==> config.mk <==
export PLATFORM = ihp-sg13g2
export DESIGN_NAME = updown_counter_gen
export DESIGN_NICKNAME = d
export VERILOG_FILES = /design/src/rtl/udc_pkg.sv /design/src/rtl/tick_prescaler.sv /design/src/rtl/updown_counter_gen.sv
export SDC_FILE = /design/constraint.sdc
export NUM_CORES = 1
export LEC_CHECK = 0
export BUFFER_PORTS_ARGS = -buffer_cell sg13g2_buf_2
export CORE_ASPECT_RATIO = 0.5
export CORE_MARGIN = 17
export CORE_UTILIZATION = 50
export CTS_BUF_LIST = sg13g2_buf_8
export CTS_CLUSTER_DIAMETER = 120
export DETAILED_ROUTE_END_ITERATION = 10
export GPL_TIMING_DRIVEN = 1
export PLACE_DENSITY = 0.77
export SLEW_MARGIN = 20
export SYNTH_ARGS = -nofsm -noshare
export SYNTH_HDL_FRONTEND = slang
export SYNTH_HIERARCHICAL = 1
export SYNTH_SLANG_ARGS = --single-unit
export TNS_END_PERCENT = 100
==> constraint.sdc <==
create_clock -name CLOCK_50 -period 4.48 [get_ports CLOCK_50]
set_clock_uncertainty 0.15 [all_clocks]
set_input_delay 0.672 -clock CLOCK_50 [delete_from_list [all_inputs] [get_ports CLOCK_50]]
set_output_delay 0.672 -clock CLOCK_50 [all_outputs]
set_load 0.02 [all_outputs]
==> src/rtl/udc_pkg.sv <==
// udc_pkg: shared constants and types for the up/down counter and its prescaler
package udc_pkg;
  localparam int DEF_FAST_DIV = 5_000_000;
  localparam int DEF_SLOW_DIV = 25_000_000;
  typedef enum logic {DIR_DOWN = 1'b0, DIR_UP = 1'b1} dir_t;
endpackage

==> src/rtl/tick_prescaler.sv <==
// tick_prescaler: free-running two-rate divider producing a one-cycle tick
//   CLOCK_50 in  : clock
//   RST_N    in  : asynchronous active-low reset
//   fast     in  : 1 = FAST_DIV cycles per tick, 0 = SLOW_DIV
//   tick     out : one-cycle pulse every selected number of cycles
module tick_prescaler
  import udc_pkg::*;
#(
  parameter int FAST_DIV = DEF_FAST_DIV,
  parameter int SLOW_DIV = DEF_SLOW_DIV,
  parameter int DIV_W    = 26
) (
  input  logic CLOCK_50,
  input  logic RST_N,
  input  logic fast,
  output logic tick
);
  logic [DIV_W-1:0] div_cnt, last;
  // >= rather than == so a switch to the shorter period never stalls for a full counter wrap
  always_comb begin
    last = fast ? DIV_W'(FAST_DIV - 1) : DIV_W'(SLOW_DIV - 1);
    tick = div_cnt >= last;
  end
  always_ff @(posedge CLOCK_50 or negedge RST_N)
    if (!RST_N) div_cnt <= '0;
    else        div_cnt <= tick ? '0 : div_cnt + 1'b1;
endmodule

==> src/rtl/updown_counter_gen.sv <==
// updown_counter_gen: parametrised up/down counter with wrap/saturate, load, single-step and two-rate tick
//   CLOCK_50, RST_N : clock, asynchronous active-low reset
//   run, dir_up, fast, sat, step, load, load_val : controls (step is edge-detected)
//   count, tc, at_max, at_min : count value, wrap pulse, boundary flags
//   Define UDC_SYNC_INPUTS_EN to pass the control inputs through two-flop synchronisers.
module updown_counter_gen
  import udc_pkg::*;
#(
  parameter int               WIDTH    = 18,
  parameter logic [WIDTH-1:0] MAX_VAL  = {WIDTH{1'b1}},
  parameter int               FAST_DIV = DEF_FAST_DIV,
  parameter int               SLOW_DIV = DEF_SLOW_DIV,
  parameter int               DIV_W    = 26
) (
  input  logic             CLOCK_50,
  input  logic             RST_N,
  input  logic             run,
  input  logic             dir_up,
  input  logic             fast,
  input  logic             sat,
  input  logic             step,
  input  logic             load,
  input  logic [WIDTH-1:0] load_val,
  output logic [WIDTH-1:0] count,
  output logic             tc,
  output logic             at_max,
  output logic             at_min
);
  logic run_i, dir_i, fast_i, sat_i, step_i, load_i;
`ifdef UDC_SYNC_INPUTS_EN
  logic [5:0] sync1, sync2;
  always_ff @(posedge CLOCK_50 or negedge RST_N)
    if (!RST_N) begin
      sync1 <= '0;
      sync2 <= '0;
    end else begin
      sync1 <= {run, dir_up, fast, sat, step, load};
      sync2 <= sync1;
    end
  assign {run_i, dir_i, fast_i, sat_i, step_i, load_i} = sync2;
`else
  assign {run_i, dir_i, fast_i, sat_i, step_i, load_i} = {run, dir_up, fast, sat, step, load};
`endif
  logic tick, step_q, adv, wrap;
  logic [WIDTH-1:0] nxt;
  dir_t dir;
  tick_prescaler #(.FAST_DIV(FAST_DIV), .SLOW_DIV(SLOW_DIV), .DIV_W(DIV_W)) u_pre (
    .CLOCK_50(CLOCK_50),
    .RST_N(RST_N),
    .fast(fast_i),
    .tick(tick)
  );
  // bounds are compared explicitly so a non-power-of-two MAX_VAL wraps correctly
  always_comb begin
    dir    = dir_t'(dir_i);
    at_max = count == MAX_VAL;
    at_min = count == '0;
    adv    = (run_i & tick) | (step_i & ~step_q);
    wrap   = adv & ~sat_i & (dir == DIR_UP ? at_max : at_min);
    nxt    = dir == DIR_UP ? (at_max ? (sat_i ? MAX_VAL : '0) : count + 1'b1)
                           : (at_min ? (sat_i ? '0 : MAX_VAL) : count - 1'b1);
  end
  always_ff @(posedge CLOCK_50 or negedge RST_N)
    if (!RST_N) begin
      count  <= '0;
      tc     <= 1'b0;
      step_q <= 1'b0;
    end else begin
      step_q <= step_i;
      tc     <= wrap & ~load_i;
      if (load_i)   count <= load_val > MAX_VAL ? MAX_VAL : load_val;
      else if (adv) count <= nxt;
    end
endmodule
==> out/metrics.cfg <==
[logic_synthesis]
synth_largest_type_area_fraction_pct = 36.86
syn_avg_cell_area_um2 = 14.59
yosysUniqueCellTypes = 35
syn_nets = 436
synth_cells = 410
netlist_top_cells_area = dfrbpq_1 (37%), o21ai_1 (6.1%), nor3_1 (5.8%)
dominantRegCellSynth = dfrbpq_1
synth_area_leader_cell = dfrbpq_1
synth_seq_area_share_pct = 36.86
synthesized_area_um2 = 5982
ys_seq_elements = 45
ys.warnings.count = 4

[floorplan]
die_width_um = 188.7
design.die.area_um2 = 21010
design.portCount = 47
core.rowCount = 19
chipHeight_um = 111.3
effective_utilization_at_floorplan_pct = 54.06
fp.coreArea_um2 = 11070
tap-cell-count = 0

[critical_path]
cp.depth = 13
cp_data_arrival_time_ps = 2470
critPathCaptureType = register
path_cells = buf_2 > nand2_1 > a22oi_1 > nor4_1 > a21oi_2 > or2_1 > a21oi_1 > buf_1 > buf_1 > nor3_1 > mux2_1 > o21ai_1 > o21ai_1
setup.worst_path.end = count[16]$_DFFE_PN0P_
critical_path.max_fanout = 8
worst_path_dominant_cell_family = compound AO/OA/AOI/OAI gates
startpoint = fast
crit_path_max_delay_cell_type = a21oi_1
logic_depth_of_the_worst_register_to_register_path = 12
setup.reg_to_reg.worst_slack_ps = 2140
source_of_the_worst_register_to_register_timing_path = u_pre/div_cnt[0]$_DFF_PN0_
required_ps = 4380
startpoint_type = input port
cp_slowest_stage_delay_ps = 260
path_buf_inv = 3
worst_setup_path_type = input port to register
rr_endpoint = count[16]$_DFFE_PN0P_

[placement]
hpwlAfterDp_um = 9456
place_worst_setup_slack_ps = 1742
placed_area_um2 = 6323
place.detailed.instances = 466
port-buffer-count = 46
gp_congestion = 0.4925

[status]
outcome = complete, no violations

[power_and_ir_drop]
ir_drop_v = 0.004780
power-per-cell-area_nw_per_um2 = 172.4
power.leakage_nw = 306.7

[global_routing]
grt_pass1_vias = 3204
grt_remaining_overflow = 0
gr-usage-all-layers_pct = 7.974
grt_pass1_wl_um = 19850
pin_count_of_the_biggest_net_entering_global_routing = 9
antenna_found_initial = 0

[sta]
setup_violations = 0
tightestPinTransition_ps = 539.5
clock.fmax_mhz = 388.7
fanout_violations = 0
finalWorstSetupSlack_ps = 1908
timing.setup.tns_ps = 0
grt_setup_unrepaired = no
hold_violations = 0
drv_slew = 0
final_clock_period_utilization_by_the_worst_path_pct = 57.42
period_needed_ps = 2572
maxSlewHeadroom_pct = 78.48

[drt]
number_of_optimization_iterations_in_the_first_detailed_route_pass = 5
remaining_drc_errors = 0
average_detailed_routed_wire_length_per_instance_um = 25.74
avgViaCountPerCell = 6.810
drt-initial-drc-count = 245
via_count = 3255
ant_nets = 0
route.final.wire_length_um = 12300

[cts]
latest_clock_arrival_within_the_worst_skew_pair_ps = 180
cts.htree.levels = 3
clk_root_buffer_cell = buf_8
cts_buffers = 9
tritoncts = done
clock_sinks = 45
clk_transition_reported_paths_ps = 30
holdBufCountCts = 0
post_cts_resize_count = 0
cts_max_path_buffers = 2
postCtsSetupBuffers = 0

[finish]
stdcell_area_um2 = 6552
final_util_pct = 59.21
flow.area_growth_from_synthesis_pct = 9.524
layoutNonFillerInstCount = 478
insertedDiodeCount = 0
net_count_final = 503
final_layout_size_suffix_gt1_share_pct = 14.23

[job]
maxCapViolations = 0

[hold_path]
holdCritPathClass = register to register

## tightest hold or removal path, cell delays in order, from the launching register on
cell and delay, ps:
dfrbpq_1 200, a21oi_1 70, nor3_2 40
## metrics by stage
stage	power, mW	hold WS (ps)
4_1_cts	1.130	193.0
6_report	1.129	193.0
3_5_place_dp	0.8742	185.7
2_1_floorplan	0.8125	150.6
3_3_place_gp	0.8683	168.3
5_1_grt	1.172	203.3
## state kept, by name (all words and copies together) (netlist names)
signal         cells
count             18
step_q             1
tc                 1
u_pre/div_cnt     25
## metal layers
| layer | GRT usage [%] | vias to the layer above | wire, um |
|---|---|---|---|
| Metal1 | - | 1656 | - |
| Metal2 | 20.22 | 1494 | 6434 |
| Metal4 | 0.02196 | 0 | 480 |
| Metal3 | 12.66 | 105 | 5388 |
| Metal5 | 0 | - | 0 |
## cell usage in the layout, fill, tap and decap left out, types with 5 or more instances in the layout
cell type and n:
a21o_1 8, a21oi_1 27, a221oi_1 7, a22oi_1 18
and2_1 11, and4_1 5, buf_1 38, buf_2 46
buf_8 9, dfrbpq_1 45, inv_1 14, nand2_1 28
nand2b_1 6, nand3_1 19, nand4_1 16, nor2_1 27
nor2b_1 13, nor3_1 38, nor4_1 6, o21ai_1 40
xnor2_1 15, xor2_1 18
## kinds of logic after synthesis
logic type / synth area share (%)
flops: 36.86
compound gates: 17.07
simple gates: 30.27
buf+inv: 6.886
mux: 0.9100
xor+xnor: 8.008
## how the worst min path moves through the flow
stage	start	end	slack, ps	depth (start not counted)
2_1_floorplan	u_pre/div_cnt[24]$_DFF_PN0_	u_pre/div_cnt[24]$_DFF_PN0_	150	2
3_3_place_gp	u_pre/div_cnt[24]$_DFF_PN0_	u_pre/div_cnt[24]$_DFF_PN0_	170	2
3_5_place_dp	u_pre/div_cnt[24]$_DFF_PN0_	u_pre/div_cnt[24]$_DFF_PN0_	190	2
4_1_cts	u_pre/div_cnt[24]$_DFF_PN0_	u_pre/div_cnt[24]$_DFF_PN0_	190	2
5_1_grt	u_pre/div_cnt[24]$_DFF_PN0_	u_pre/div_cnt[24]$_DFF_PN0_	200	2
6_report	u_pre/div_cnt[24]$_DFF_PN0_	u_pre/div_cnt[24]$_DFF_PN0_	190	2
## report_power, final
part	internal (mW)	total, mW	switching [mW]
combinational	0.0857	0.199	0.113
clock	0.150	0.257	0.107
sequential	0.623	0.673	0.0496
## cells in the mapped netlist (4+ instances only)
library cell / n
xnor2_1: 15
dfrbpq_1: 45
nor3_1: 38
and4_1: 5
inv_1: 11
nor4_1: 6
nor4_2: 4
nand2_1: 28
nor2b_1: 13
a221oi_1: 7
nand4_1: 16
buf_4: 7
nand3_1: 19
nor2_1: 27
nor3_2: 4
buf_1: 14
a21oi_1: 27
xor2_1: 18
and2_1: 11
a21o_1: 8
o21ai_1: 40
a22oi_1: 18
nand2b_1: 6
## cell type report
type	count	area (um2)
multi-input combinational	326	3366
fill	625	4514
inverter	11	59.88
sequential	45	2205
clock buffer	9	212.3
clock inverter	3	16.33
timing repair buffer	84	693.1
Power figures use the tool's default switching activity.
